--- config.mk ---
export PLATFORM = asap7
export DESIGN_NAME = mips_mem_arbiter
export DESIGN_NICKNAME = d
export VERILOG_FILES = /design/src/rtl/mips_bus_pkg.sv /design/src/rtl/mips_wait_watchdog.sv /design/src/rtl/mips_mem_arbiter.sv
export SDC_FILE = /design/constraint.sdc
export NUM_CORES = 1
export LEC_CHECK = 0
export BUFFER_PORTS_ARGS = -buffer_cell BUFx3_ASAP7_75t_R
export CORE_ASPECT_RATIO = 1.4
export CORE_MARGIN = 1
export CORE_UTILIZATION = 46
export CORNER = TC
export DETAILED_ROUTE_END_ITERATION = 16
export PLACE_DENSITY = 0.77
export SLEW_MARGIN = 20
export SYNTH_ARGS = -nofsm -noshare
export SYNTH_HDL_FRONTEND = slang
export SYNTH_SLANG_ARGS = --single-unit
--- constraint.sdc ---
# times in ps, capacitances in fF
create_clock -name clk -period 400 [get_ports clk]
set_input_delay 0 -clock clk [delete_from_list [all_inputs] [get_ports clk]]
set_output_delay 0 -clock clk [all_outputs]
set_load 2 [all_outputs]
--- src/rtl/mips_bus_pkg.sv ---
// Shared types for the CPU memory-port arbiter: FSM states, grant owner
// and the full-word byte-enable used for instruction fetches.
package mips_bus_pkg;

    typedef enum logic [2:0] {
        IDLE,
        FETCH,
        DATA,
        RESP,
        HALT
    } arb_state_t;

    typedef enum logic {
        GNT_FETCH,
        GNT_DATA
    } grant_t;

    localparam logic [3:0] BYTEEN_WORD = 4'b1111;

endpackage

--- src/rtl/mips_wait_watchdog.sv ---
// Counts consecutive waitrequest stall cycles of one bus access.
// expired is registered and high while the next stall would be the LIMIT-th.
module mips_wait_watchdog #(
    parameter int LIMIT = 4
) (
    input  logic clk,
    input  logic reset,
    input  logic clear,
    input  logic stall,
    output logic expired
);

    logic [31:0] r_cnt;
    logic [31:0] w_cnt_nxt;
    logic        r_expired;

    always_comb begin
        w_cnt_nxt = r_cnt;
        if (clear) begin
            w_cnt_nxt = '0;
        end else if (stall) begin
            w_cnt_nxt = r_cnt + 32'd1;
        end
    end

    // Look one stall ahead so the FSM can abort on the edge the count reaches LIMIT.
    always_ff @(posedge clk) begin
        if (reset) begin
            r_cnt     <= '0;
            r_expired <= 1'b0;
        end else begin
            r_cnt     <= w_cnt_nxt;
            r_expired <= (w_cnt_nxt == 32'(LIMIT - 1));
        end
    end

    assign expired = r_expired;

endmodule

--- src/rtl/mips_mem_arbiter.sv ---
// Arbitrates the single Avalon-style memory port between instruction fetch
// and load/store, holding the bus stable across waitrequest.
module mips_mem_arbiter
    import mips_bus_pkg::*;
#(
    parameter int ROUND_ROBIN = 1,
    parameter int WAIT_LIMIT  = 0
) (
    input  logic             clk,
    input  logic             reset,
    input  logic             fetch_req,
    input  logic [31:0]      fetch_addr,
    output logic             instr_valid,
    output logic [31:0]      instr,
    output logic             fetch_misaligned,
    input  logic             data_req,
    input  logic             data_write,
    input  logic [31:0]      data_addr,
    input  logic [31:0]      data_wdata,
    input  logic [3:0]       data_byteenable,
    output logic             data_done,
    output logic [31:0]      data_rdata,
    output logic [31:0]      address,
    output logic             read,
    output logic             write,
    output logic [31:0]      writedata,
    output logic [3:0]       byteenable,
    input  logic             waitrequest,
    input  logic [31:0]      readdata,
    output logic             bus_error,
    output arb_state_t       dbg_state
);

    arb_state_t  r_state, w_state_nxt;
    grant_t      r_last_grant, w_last_grant;
    logic        r_misal, w_misal;
    logic [31:0] r_address, w_address;
    logic        r_read, w_read;
    logic        r_write, w_write;
    logic [31:0] r_writedata, w_writedata;
    logic [3:0]  r_byteenable, w_byteenable;
    logic [31:0] r_instr, w_instr;
    logic [31:0] r_data_rdata, w_data_rdata;
    logic        r_instr_valid, w_instr_valid;
    logic        r_data_done, w_data_done;
    logic        r_fetch_misaligned, w_fetch_misaligned;
    logic        r_bus_error, w_bus_error;

    logic        w_grant_fetch;
    logic        w_grant_data;
    logic        w_stall;
    logic        w_expired;

    always_comb begin
        w_grant_fetch = 1'b0;
        w_grant_data  = 1'b0;
        if (r_state == IDLE) begin
            w_grant_fetch = fetch_req &&
                            (!data_req || (ROUND_ROBIN != 0 && r_last_grant == GNT_DATA));
            w_grant_data  = data_req && !w_grant_fetch;
        end
    end

    assign w_stall = waitrequest &&
                     ((r_state == FETCH && !r_misal) || r_state == DATA);

    generate
        if (WAIT_LIMIT > 0) begin : g_watchdog
            mips_wait_watchdog #(.LIMIT(WAIT_LIMIT)) u_watchdog (
                .clk     (clk),
                .reset   (reset),
                .clear   (w_grant_fetch || w_grant_data),
                .stall   (w_stall),
                .expired (w_expired)
            );
        end else begin : g_no_watchdog
            assign w_expired = 1'b0;
        end
    endgenerate

    always_ff @(posedge clk) begin
        if (reset) begin
            r_state <= IDLE;
        end else begin
            r_state <= w_state_nxt;
        end
    end

    // A misaligned fetch spends one strobe-less cycle in FETCH so its pulse
    // lands at the same latency as a real fetch.
    always_comb begin
        w_state_nxt = r_state;
        case (r_state)
            IDLE: begin
                if (w_grant_fetch) begin
                    w_state_nxt = FETCH;
                end else if (w_grant_data) begin
                    w_state_nxt = DATA;
                end
            end
            FETCH: begin
                if (r_misal || !waitrequest) begin
                    w_state_nxt = RESP;
                end else if (w_expired) begin
                    w_state_nxt = HALT;
                end
            end
            DATA: begin
                if (!waitrequest) begin
                    w_state_nxt = RESP;
                end else if (w_expired) begin
                    w_state_nxt = HALT;
                end
            end
            RESP:    w_state_nxt = IDLE;
            HALT:    w_state_nxt = HALT;
            default: w_state_nxt = IDLE;
        endcase
    end

    always_comb begin
        w_last_grant       = r_last_grant;
        w_misal            = r_misal;
        w_address          = r_address;
        w_read             = r_read;
        w_write            = r_write;
        w_writedata        = r_writedata;
        w_byteenable       = r_byteenable;
        w_instr            = r_instr;
        w_data_rdata       = r_data_rdata;
        w_instr_valid      = 1'b0;
        w_data_done        = 1'b0;
        w_fetch_misaligned = 1'b0;
        w_bus_error        = r_bus_error;
        case (r_state)
            IDLE: begin
                if (w_grant_fetch) begin
                    w_address    = fetch_addr;
                    w_byteenable = BYTEEN_WORD;
                    w_misal      = (fetch_addr[1:0] != 2'b00);
                    w_read       = (fetch_addr[1:0] == 2'b00);
                    w_write      = 1'b0;
                end else if (w_grant_data) begin
                    w_address    = data_addr;
                    w_writedata  = data_wdata;
                    w_byteenable = data_byteenable;
                    w_misal      = 1'b0;
                    w_read       = !data_write;
                    w_write      = data_write;
                end
            end
            FETCH: begin
                if (r_misal) begin
                    w_instr_valid      = 1'b1;
                    w_fetch_misaligned = 1'b1;
                end else if (!waitrequest) begin
                    w_instr       = readdata;
                    w_instr_valid = 1'b1;
                    w_read        = 1'b0;
                end else if (w_expired) begin
                    w_read      = 1'b0;
                    w_bus_error = 1'b1;
                end
            end
            DATA: begin
                if (!waitrequest) begin
                    if (r_read) begin
                        w_data_rdata = readdata;
                    end
                    w_data_done = 1'b1;
                    w_read      = 1'b0;
                    w_write     = 1'b0;
                end else if (w_expired) begin
                    w_read      = 1'b0;
                    w_write     = 1'b0;
                    w_bus_error = 1'b1;
                end
            end
            RESP: begin
                w_last_grant = r_misal ? GNT_FETCH :
                               (r_address == r_address && r_data_done) ? GNT_DATA : GNT_FETCH;
            end
            HALT: begin
                w_read  = 1'b0;
                w_write = 1'b0;
            end
            default: begin
                w_read  = 1'b0;
                w_write = 1'b0;
            end
        endcase
    end

    always_ff @(posedge clk) begin
        if (reset) begin
            r_last_grant       <= GNT_DATA;
            r_misal            <= 1'b0;
            r_address          <= '0;
            r_read             <= 1'b0;
            r_write            <= 1'b0;
            r_writedata        <= '0;
            r_byteenable       <= '0;
            r_instr            <= '0;
            r_data_rdata       <= '0;
            r_instr_valid      <= 1'b0;
            r_data_done        <= 1'b0;
            r_fetch_misaligned <= 1'b0;
            r_bus_error        <= 1'b0;
        end else begin
            r_last_grant       <= w_last_grant;
            r_misal            <= w_misal;
            r_address          <= w_address;
            r_read             <= w_read;
            r_write            <= w_write;
            r_writedata        <= w_writedata;
            r_byteenable       <= w_byteenable;
            r_instr            <= w_instr;
            r_data_rdata       <= w_data_rdata;
            r_instr_valid      <= w_instr_valid;
            r_data_done        <= w_data_done;
            r_fetch_misaligned <= w_fetch_misaligned;
            r_bus_error        <= w_bus_error;
        end
    end

    assign address          = r_address;
    assign read             = r_read;
    assign write            = r_write;
    assign writedata        = r_writedata;
    assign byteenable       = r_byteenable;
    assign instr            = r_instr;
    assign instr_valid      = r_instr_valid;
    assign fetch_misaligned = r_fetch_misaligned;
    assign data_rdata       = r_data_rdata;
    assign data_done        = r_data_done;
    assign bus_error        = r_bus_error;
    assign dbg_state        = r_state;

endmodule

Word level (Yosys, flattened, before mapping) --
Index checks and enable logic that the tools add are counted.
Word-level totals: bits of input ports 138, logic and storage cells 77, output and inout port bits 141, register bits 142
Cells by class: equal/unequal tests 8, multiplexer cells 27, bitwise gates (word level) 7, reductions and logical operators 22
Operators with widths (count):
- 32-bit two-way mux | 2
- 3-bit AND reduction | 6
- 1-bit two-way mux | 16
- 3-bit two-way mux | 4
- 3-bit case mux with 4 select lines | 1
- 4-bit two-way mux | 2
- 1-bit NOT | 7
- 3-bit by 2-bit equality test with 1-bit output, second input constant | 2
- 2-bit OR reduction | 3
- 1-bit zero test | 4
- 2-bit != test, second input constant | 2
- 1-bit case mux with 4 select lines | 1
- 2-bit nonzero test | 2
- 3-bit by 1-bit equality test with 1-bit output, second input constant | 1
- 3-bit equality test, second input constant | 1
- 3-bit zero test | 1
- 3-bit != test, second input constant | 1
- 1-bit case mux with 3 select lines | 1
- 1-bit logical AND | 2
- 2-bit zero test | 1
- 1-bit logical OR | 2
- 2-bit by 1-bit != test with 1-bit output, second input constant | 1
- 2-bit AND reduction | 1

Logic depth before layout (Yosys ltp) --
Gate-level depths: netlist (run 1).
word-level depth 9, depth in mapped cells 7, depth with buffers taken out 4

Least setup slack after synthesis (run 1) --
Ideal clock, no wire load.
path kind reg2reg, from register r_state[1], in the netlist dbg_state[1], to register r_instr[10], in the netlist instr[10], arrival 235.1 ps, path slack 144.8 ps, clock period less this slack 255.2 ps, required time 379.9 ps, path buffers 3, library setup time 20.1 ps, cell stages (with the launch flop) 8, cell sequence DFFHQNx1 BUFx6f NAND2x2 OR4x1 BUFx6f BUFx12f NAND2x1 OA211x2
On the way: longest elaborated chain between the ends 2
Ends and longest elaborated chain:
- start: declaration | RTL line mips_mem_arbiter.sv:34 | arb_state_t r_state, w_state_nxt;
- start signal: assignment | RTL line mips_mem_arbiter.sv:85 | r_state <= w_state_nxt;
- 3-bit by 1-bit equality test with 1-bit output | RTL line mips_mem_arbiter.sv:135 | case (r_state)
- 3-bit AND reduction (no line)
- end signal: assignment | RTL line mips_mem_arbiter.sv:217 | r_instr <= w_instr;
- end: declaration | RTL line mips_mem_arbiter.sv:42 | logic [31:0] r_instr, w_instr;
Every way passes these cells. A chain may end at the register's enable or synchronous reset.

Worst setup path in the final report (run 1) --
from register r_state[1], in the netlist dbg_state[1], to register r_address[0], in the netlist address[0]
On the way: longest elaborated chain between the ends 4, elaborated cells between the ends (all ways) 6, those cells by class mux: 3; reduce/logical: 3
Ends and longest elaborated chain:
- 3-bit zero test * | RTL line mips_mem_arbiter.sv:57, mips_mem_arbiter.sv:135
- 1-bit two-way mux | RTL line mips_mem_arbiter.sv:57 | if (r_state == IDLE) begin
- 2-bit nonzero test (no line)
- 2-bit AND reduction (no line)
- end signal: assignment | RTL line mips_mem_arbiter.sv:212 | r_address <= w_address;
- end: declaration | RTL line mips_mem_arbiter.sv:37 | logic [31:0] r_address, w_address;
Mark *: on every way between the ends. The rest lies on a longest branch, timed or not.

==> impl_metrics.json, run 1 <==
{
  "fin_worst_skew_ps": 5.99,
  "layout_commonest_cell": "BUFx2",
  "grt_setup_unrepaired": "no",
  "whs_path_depth": 5,
  "hpwl_um": 1620,
  "std_cell_rows": 61,
  "worst_path_most_repeated_cell": "AND3x2",
  "post-route-period-util": 0.898,
  "sequentialPowerShare": 0.331,
  "cp_data_required_time_ps": 472,
  "io_buffers": 277,
  "die_h_um": 18.8,
  "vdd_drop_max_mv": 4.53,
  "p_int_w": 0.00131,
  "die-area_um2": 264,
  "regToRegEndpoint": "address[0]$_SDFFE_PP0P_",
  "setup_viol": 0,
  "final_cell_mix": "BUFx2, BUFx3, INVx1, DFFHQNx1, OA211x2",
  "post-cts-setup-buffer-count": 0,
  "status": "completed",
  "min_from": "fetch_addr[27]",
  "path_cells": "AND3x2, AND3x2, BUFx3, OR3x1, BUFx2, AND3x2, BUFx2",
  "power_w": 0.00192,
  "synthFlopType": "DFFHQNx1",
  "ys_seq_area_frac": 0.446,
  "start_util": 0.473,
  "leakage_nw": 165,
  "first_pass_iters": 4,
  "arrival_ps": 431,
  "hp-class": "in -> reg",
  "crit_type": "reg -> reg",
  "synthArstFlopShare": 0,
  "power_density_nw_per_um2": 12200,
  "maxCapViolCount": 0,
  "grt_max_degree": 65,
  "clockBufferDepth": 2,
  "relSlewSlack": 0.418,
  "cp-start-kind": "flop",
  "cts_tree": "built",
  "switching_share": 0.319,
  "netlist_area_um2": 92.9,
  "num_vias": 10100,
  "drt_iter0_markers": 207,
  "ys.warnings.count": 1,
  "drtAntennaViolNets": 0,
  "clkLatencyLatePin_ps": 84,
  "drc": 0,
  "min_to": "address[27]$_SDFFE_PP0P_",
  "r2r-start": "dbg_state[1]$_SDFFE_PP0P_",
  "post-place-ws_ps": 73.0,
  "clkPwrFrac": 0.246,
  "cts-root-buf": "BUFx4",
  "cp_max_fo": 21,
  "crit_family": "simple AND/OR/NAND/NOR gates",
  "hold_viol_final": 0,
  "die_x_um": 14.0,
  "h-tree-depth": 4,
  "r2r_cells": 7,
  "syn_nets": 861,
  "routedWlPerCell_um": 2.02,
  "global_route.usage.m2": 0.225,
  "antenna_cells": 0,
  "cp-end-kind": "flop",
  "critPathBufInv": 3,
  "syn_to_final_growth_pct": 69.9,
  "routed_via_density": 6.30,
  "ff2ff_setup_slack_ps": 41,
  "use_m4": 0.0614,
  "drive_gt1_frac": 0.702,
  "ys_seq_elements": 142,
  "cts_inserted_buffers": 17,
  "wl_um": 3230,
  "cts_num_sinks": 142,
  "core-area_um2": 197,
  "p_sw_w": 0.000613,
  "grt_pass1_wl_um": 3890,
  "globalplace.congestion": 0.562,
  "grt_pass1_vias": 7930,
  "fmax_mhz": 2780,
  "path_clk_slew_ps": 17,
  "min_period_ps": 359,
  "crit_slowest_cell": "DFFHQNx1",
  "tightest_slew_ps": 186,
  "use_m3": 0.225,
  "grt_usage": 0.114,
  "report.final.slew_viol_count": 0,
  "final_nets": 1601,
  "grt.busiest_layer": "M2",
  "syn_avg_cell_area_um2": 0.129,
  "globalRoute.totalOverflow": 0,
  "netlist_instances": 723,
  "setup_ws_ps": 40.6,
  "synth_cell_types": 35,
  "finalSetupTns_ps": 0,
  "pin_count": 279,
  "power.share.combinational": 0.422,
  "crit_path_max_incr_delay_ps": 101
}
[stage by stage]
stage	hold WS, ps	instances	util	area (um^2)
2_1_floorplan	5.73	723	-	92.9
3_3_place_gp	29.2	1082	0.590	116
3_5_place_dp	29.1	1082	0.590	116
4_1_cts	-49.9	1339	0.707	139
5_1_grt	2.36	1598	0.803	158
6_report	4.86	1598	0.803	158
[tightest hold or removal path, cell delays in order]
cell	delay [ps]
BUFx2	14
BUFx3	15
OA21x2	19
OA211x2	22
BUFx2	17
[flip-flops by register name (all words and copies together) (netlist names), 3 cells and up]
register    cells
address        32
byteenable      4
data_rdata     32
dbg_state       3
instr          32
writedata      32
[metal layers]
metal | share of wire | routed length [um]
M5 | 0.053 | 172
M6 | 0 | 0
M4 | 0.13 | 419
M2 | 0.30 | 972
M3 | 0.52 | 1660
M7 | 0 | 0
[synthesized netlist by cell type, drive strengths merged, types with 2 or more instances]
cell type / number / area [um^2]
AND2: 4 / 0.350
AND3: 34 / 3.43
AND4: 5 / 0.554
AO21: 4 / 0.350
BUF: 57 / 6.79
DFFHQN: 142 / 41.4
INV: 145 / 6.43
NAND2: 74 / 6.59
NOR2: 2 / 0.175
OA21: 35 / 3.57
OA211: 104 / 12.1
OR2: 38 / 3.32
OR3: 63 / 5.51
OR4: 2 / 0.204
OR5: 2 / 0.233
[final cells by class]
cell class | instances | area (um^2)
clock buffers | 21 | 4.80
clock inverters | 11 | 1.88
fillers | 699 | 38.7
inverters | 145 | 6.46
multi-input cells | 378 | 38.3
flip-flops and latches | 142 | 41.4
well taps | 122 | 3.56
tie cells | 1 | 0.0437
repair buffers | 778 | 61.5
[power groups by stage]
stage	combinational (W)	clock [W]	sequential [W]
after floorplan	0.000494	0	0.000634
after detailed placement	0.000646	0	0.000646
after global routing	0.000835	0.000486	0.000638
final	0.000810	0.000472	0.000636
after CTS	0.000707	0.000474	0.000631
after global placement	0.000644	0	0.000645
[kinds of logic (layout without fill, tap and decap cells)]
group           after synthesis  after routing  synth area share
simple gates                227            227             0.225
compound gates              150            150             0.185
xor+xnor                      1              1           0.00173
other cells                   1              1          0.000471
buf+inv                     202            955             0.142
flops                       142            142             0.446
[how the worst max path moves through the flow]
stage	startpoint	to	slack (ps)	cells after the start
after floorplan	dbg_state[1]$_SDFFE_PP0P_	instr[10]$_SDFFE_PP0P_	145	7
after global placement	dbg_state[0]$_SDFFE_PP0P_	writedata[10]$_SDFFE_PP0P_	76	5
after detailed placement	dbg_state[0]$_SDFFE_PP0P_	writedata[21]$_SDFFE_PP0P_	73	5
after CTS	dbg_state[0]$_SDFFE_PP0P_	data_rdata[24]$_SDFFE_PP0P_	66	6
after global routing	dbg_state[1]$_SDFFE_PP0P_	address[0]$_SDFFE_PP0P_	36	7
final	dbg_state[1]$_SDFFE_PP0P_	address[0]$_SDFFE_PP0P_	41	7
[timing repair]
item                                   4_1_cts  5_1_grt
gates resized for setup                      0        0
hold buffers                               225      259
endpoints found under the hold margin      140       73
No activity file was read; power rests on OpenSTA's default activity.
==> inputs of run 2 (changes only) <==
- ABC_AREA: unset -> 1
- PLACE_DENSITY: 0.77 -> 0.76
==> run 2 against run 1 <==
Register-to-register slack lost 10 ps; global-route usage is 0.31 points lower; synthesized area up 5.5%; sequential power increased by 1%; wire length decreased by 3.7%; design area is 4.7% higher; maximum frequency is 2.8% lower; the flow now finishes with violations (negative hold slack).
==> impl_metrics.json, run 2 <==
{
  "hpwl_um": 1650,
  "dr_wl_m3_um": 1720,
  "final_cell_mix": "BUFx2, BUFx3, INVx1",
  "cp-start-kind": "flop",
  "start_util": 0.468,
  "crit_type": "reg -> reg",
  "netlist_instances": 781,
  "core-area_um2": 209,
  "maxCapViolCount": 0,
  "synth_common_cells": "INVx1, DFFHQNx1, AOI21x1, OAI21x1, OA21x2",
  "synth_area_leader_cell": "DFFHQNx1",
  "globalRoute.totalOverflow": 0,
  "wl_um": 3110,
  "globalplace.congestion": 0.552,
  "ys.warnings.count": 1,
  "grt_pass1_wl_um": 3940,
  "fmax_mhz": 2710,
  "antenna_cells": 0,
  "synthFlopType": "DFFHQNx1",
  "hp-class": "in -> reg",
  "die-area_um2": 276,
  "grt_usage": 0.110,
  "multi_input_area_um2": 43.4,
  "netlist_area_um2": 98.0,
  "cp-end-kind": "flop",
  "std_cell_rows": 63,
  "tightest_slew_ps": 164,
  "pin_count": 279,
  "post-route-period-util": 0.924,
  "ys_seq_area_frac": 0.422,
  "drt_iter0_markers": 174,
  "syn_to_final_growth_pct": 68.6,
  "routedWlPerCell_um": 1.84,
  "num_vias": 9972,
  "whs_path_depth": 3,
  "report.final.slew_viol_count": 0,
  "ys_seq_elements": 142,
  "syn_avg_cell_area_um2": 0.126,
  "vdd_drop_max_mv": 4.64,
  "path_clk_slew_ps": 16,
  "clkLatencyLatePin_ps": 83,
  "grt_pass1_vias": 8316,
  "cts_num_sinks": 142,
  "min_period_ps": 370,
  "layout_commonest_cell": "BUFx2",
  "synthArstFlopShare": 0,
  "cts-root-buf": "BUFx4",
  "post-cts-setup-buffer-count": 0,
  "wl_m4_um": 283,
  "setup_viol": 0,
  "arrival_ps": 440,
  "grt_max_degree": 73,
  "cp_data_required_time_ps": 471,
  "synth_area_leaders": "DFFHQNx1, AOI21x1, OAI21x1",
  "finalSetupTns_ps": 0,
  "violations": "negative hold slack",
  "drtAntennaViolNets": 0,
  "power_density_nw_per_um2": 12300,
  "synth_top_area_frac": 0.422,
  "final_nets": 1692,
  "routed_via_density": 5.89,
  "grt_setup_unrepaired": "no",
  "fillCellCount": 803,
  "final-seq-area_um2": 41.4,
  "relSlewSlack": 0.487,
  "cts_tree": "built",
  "first_pass_iters": 4,
  "syn_nets": 919,
  "die_h_um": 19.3,
  "status": "finished with violations",
  "h-tree-depth": 4,
  "wirelength_m2_um": 947,
  "drc": 0,
  "cts_inserted_buffers": 17,
  "synth_cell_types": 27,
  "clockBufferDepth": 2,
  "cp_max_fo": 72,
  "fin_worst_skew_ps": 5.30,
  "r2r_cells": 8,
  "drive_gt1_frac": 0.601,
  "leakage_nw": 166,
  "synth.most_common_cell": "INVx1",
  "die_x_um": 14.3,
  "hold_viol_final": 31,
  "io_buffers": 277,
  "holdWs_ps": -59.6
}
## run 2: changes by cell type after synthesis, sizes merged, moves of 4 or more
cell    before  now
AOI211       0    6
INV        145  184
OA211      104    0
AOI21        1  103
OR3         63    1
AO21         4    0
NOR2         2   17
OAI21        1  102
AND2         4   26
BUF         57   53
OA21        35   66
NAND2       74   40
OR2         38    0
## run 2: cells by family (layout without fill, tap and decap cells)
logic type | Yosys count | count (layout) | synth area share
AOI/OAI and AO/OA | 277 | 277 | 0.323
buffers and inverters | 237 | 1023 | 0.135
DFF | 142 | 142 | 0.422
other | 1 | 1 | 0.000446
and+or+nand+nor | 124 | 124 | 0.119
## run 2: layout make-up
class	instances	share of cell area
Multi-Input combinational cell	401	0.262
Clock inverter	6	0.00326
Sequential cell	142	0.251
Clock buffer	26	0.0278
Inverter	184	0.0497
Tap cell	126	0.0222
Timing Repair Buffer	807	0.384
Tie cell	1	0.000265
## run 2: final timing paths
path / start / slack [ps] / end
worst max register to register: dbg_state[1]$_SDFFE_PP0P_ / 30 / address[27]$_SDFFE_PP0P_
worst max-delay path: dbg_state[1]$_SDFFE_PP0P_ / 30 / address[27]$_SDFFE_PP0P_
worst min register to register: address[29]$_SDFFE_PP0P_ / 60 / address[29]$_SDFFE_PP0P_
worst min-delay path: fetch_addr[29] / -60 / address[29]$_SDFFE_PP0P_
## run 2: worst max-delay path: stages (launching register included)
cell	delay, ps
DFFHQNx1	84
NAND3x1	48
NOR2x2	31
NAND2x2	16
BUFx6f	55
NOR2x1	26
BUFx2	27
AOI211x1	17
BUFx2	23
## run 2: through the flow
step | power [W] | setup WS (ps) | instance area, um^2 | util | cells
after CTS | 0.00188 | 50.3 | 145 | 0.691 | 1410
final | 0.00203 | 30.3 | 165 | 0.789 | 1693
after floorplan | 0.00124 | 140 | 98.0 | - | 781
after detailed placement | 0.00142 | 85.9 | 122 | 0.584 | 1142
after global placement | 0.00141 | 86.7 | 122 | 0.584 | 1142
after global routing | 0.00210 | 9.39 | 165 | 0.789 | 1693
## run 2: what timing repair did
action                                 in CTS  in global routing
resized for setup                           0                  0
hold buffers                              236                283
endpoints found under the hold margin     141                113
## run 2: report_power, final
group	leakage, nW	internal (W)	total (W)	switching [W]
logic	127	0.000472	0.000981	0.000508
clock network	7.27	0.000236	0.000410	0.000174
registers	31.6	0.000594	0.000644	0.0000497
## run 2: routing by layer
metal	global-route usage	vias up	part of all wire
M4	0.0487	179	0.091
M5	0.0401	2	0.052
M3	0.238	683	0.55
M2	0.211	5120	0.30
M1	-	3988	-
M7	0	-	0
M6	0	0	0
==> inputs of run 3 (changes only) <==
- CORE_UTILIZATION: 46 -> 55
- PLACE_DENSITY: 0.76 -> 0.88
==> run 3 against run 2 <==
Utilization increased by 16 points; the run still ends with negative hold slack unresolved; maximum frequency shrank 3.5%; die area down 14%; sequential cell count stayed put; critical path depth rose by 2; first-iteration DRC count grew 25%; wire length up 33%; clock power is 26% higher; critical endpoint is now read$_SDFFE_PP0P_; largest cell class unchanged.
==> impl_metrics.json, run 3 (synthesis gave the netlist of run 2 again) <==
{
  "drt_iter0_markers": 218,
  "cts_inserted_buffers": 17,
  "finalSetupTns_ps": 0,
  "grt_pass1_wl_um": 4340,
  "cts_resized": 0,
  "cts-root-buf": "BUFx4",
  "first_pass_iters": 4,
  "std_cell_rows": 58,
  "core-area_um2": 176,
  "vdd_drop_max_mv": 8.26,
  "path_cells": "NAND2x2, NOR2x2, NAND2x2, INVx1, OAI21x1, BUFx2, NAND2x1, BUFx2, AOI21x1, BUFx2",
  "grt_usage": 0.142,
  "grt_setup_unrepaired": "no",
  "hold_viol_final": 29,
  "fmax_mhz": 2610,
  "die_x_um": 13.3,
  "layout_commonest_cell": "BUFx2",
  "crit_slowest_cell": "DFFHQNx1",
  "drc": 0,
  "cts_tree": "built",
  "status": "finished with violations",
  "clockBufferDepth": 2,
  "min_period_ps": 383,
  "leakage_nw": 168,
  "worst_path_most_repeated_cell": "BUFx2",
  "dp_cells": 1133,
  "die_h_um": 17.8,
  "crit_path_max_incr_delay_ps": 87,
  "hpwl_um": 1640,
  "fin_worst_skew_ps": 5.69,
  "setup_viol": 0,
  "hp-class": "in -> reg",
  "final_cells": 1683,
  "globalRoute.totalOverflow": 0,
  "report.final.slew_viol_count": 0,
  "drtAntennaViolNets": 0,
  "final_cell_mix": "BUFx2, BUFx3, INVx1",
  "cp_max_fo": 22,
  "die-area_um2": 236,
  "arrival_ps": 454,
  "cts_num_sinks": 142,
  "critPathBufInv": 4,
  "num_vias": 11400,
  "start_util": 0.557,
  "violations": "negative hold slack",
  "cp_data_required_time_ps": 471,
  "wl_um": 4140,
  "routedWlPerCell_um": 2.46,
  "tightest_slew_ps": 233,
  "grt_max_degree": 73,
  "post-route-period-util": 0.958,
  "grt_pass1_vias": 8935,
  "relSlewSlack": 0.273,
  "cp-end-kind": "flop",
  "cp-start-kind": "flop",
  "pin_count": 279,
  "io_buffers": 277,
  "final_nets": 1692,
  "drive_gt1_frac": 0.601,
  "crit_type": "reg -> reg",
  "crit_family": "buffers and inverters",
  "clkLatencyLatePin_ps": 85,
  "syn_to_final_growth_pct": 69.7,
  "path_clk_slew_ps": 17,
  "routed_via_density": 6.75,
  "antenna_cells": 0,
  "globalplace.congestion": 0.548,
  "h-tree-depth": 4,
  "maxCapViolCount": 0,
  "holdWs_ps": -44.3,
  "power_density_nw_per_um2": 13200
}
## run 3: cell types whose count changed in the layout (fill, tap and decap cells not counted)
| cell | before | now |
|---|---|---|
| BUFx6f | 7 | 3 |
| BUFx10 | 19 | 21 |
| BUFx3 | 281 | 285 |
| INVx6 | 1 | 3 |
| BUFx2 | 521 | 519 |
| BUFx4f | 4 | 0 |
| BUFx24 | 0 | 4 |
| INVx5 | 3 | 1 |
## run 3: power breakdown
group | switching, W | internal [W] | total, W
Clock | 0.000190 | 0.000326 | 0.000516
Sequential | 0.0000591 | 0.000594 | 0.000653
Combinational | 0.000552 | 0.000474 | 0.00103
## run 3: cell type report
| type | count | area (um^2) |
|---|---|---|
| Multi-Input combinational cell | 401 | 43.4 |
| Clock inverter | 6 | 0.569 |
| Inverter | 184 | 8.22 |
| Tie cell | 1 | 0.0437 |
| Fill cell | 413 | 9.55 |
| Tap cell | 116 | 3.38 |
| Clock buffer | 26 | 6.01 |
| Sequential cell | 142 | 41.4 |
| Timing Repair Buffer | 807 | 63.3 |
## run 3: through the flow
step / setup WS, ps / utilization / area (um^2) / power, W
floorplan: 140 / - / 98.0 / 0.00124
global placement: 95.9 / 0.694 / 122 / 0.00141
detailed placement: 92.6 / 0.694 / 122 / 0.00141
CTS: 67.8 / 0.829 / 146 / 0.00197
global route: 17.8 / 0.946 / 166 / 0.00223
finish: 16.7 / 0.946 / 166 / 0.00220
## run 3: repair_timing
item                                    in CTS  in global routing
hold buffers                               236                282
endpoints found under the hold margin      141                 88
setup buffers                                0                  0
endpoints found under the setup margin       0                  0
## run 3: worst paths after layout
check / start / end / slack [ps] / cells after the start
max reg2reg: dbg_state[0]$_SDFFE_PP0P_ / read$_SDFFE_PP0P_ / 17 / 10
min: fetch_addr[29] / address[29]$_SDFFE_PP0P_ / -44 / 4
max: dbg_state[0]$_SDFFE_PP0P_ / read$_SDFFE_PP0P_ / 17 / 10
min reg2reg: writedata[5]$_SDFFE_PP0P_ / writedata[5]$_SDFFE_PP0P_ / 72 / 2
## run 3: per-layer routing
| metal | wire length (um) | GRT usage |
|---|---|---|
| M3 | 2220 | 0.310 |
| M6 | 0 | 0 |
| M4 | 490 | 0.0604 |
| M5 | 303 | 0.0670 |
| M7 | 0 | 0 |
| M2 | 1130 | 0.257 |
## run 3: tightest hold or removal path: stages
cell and delay (ps):
BUFx3 15, OAI21x1 11, AOI211x1 10, BUFx2 19
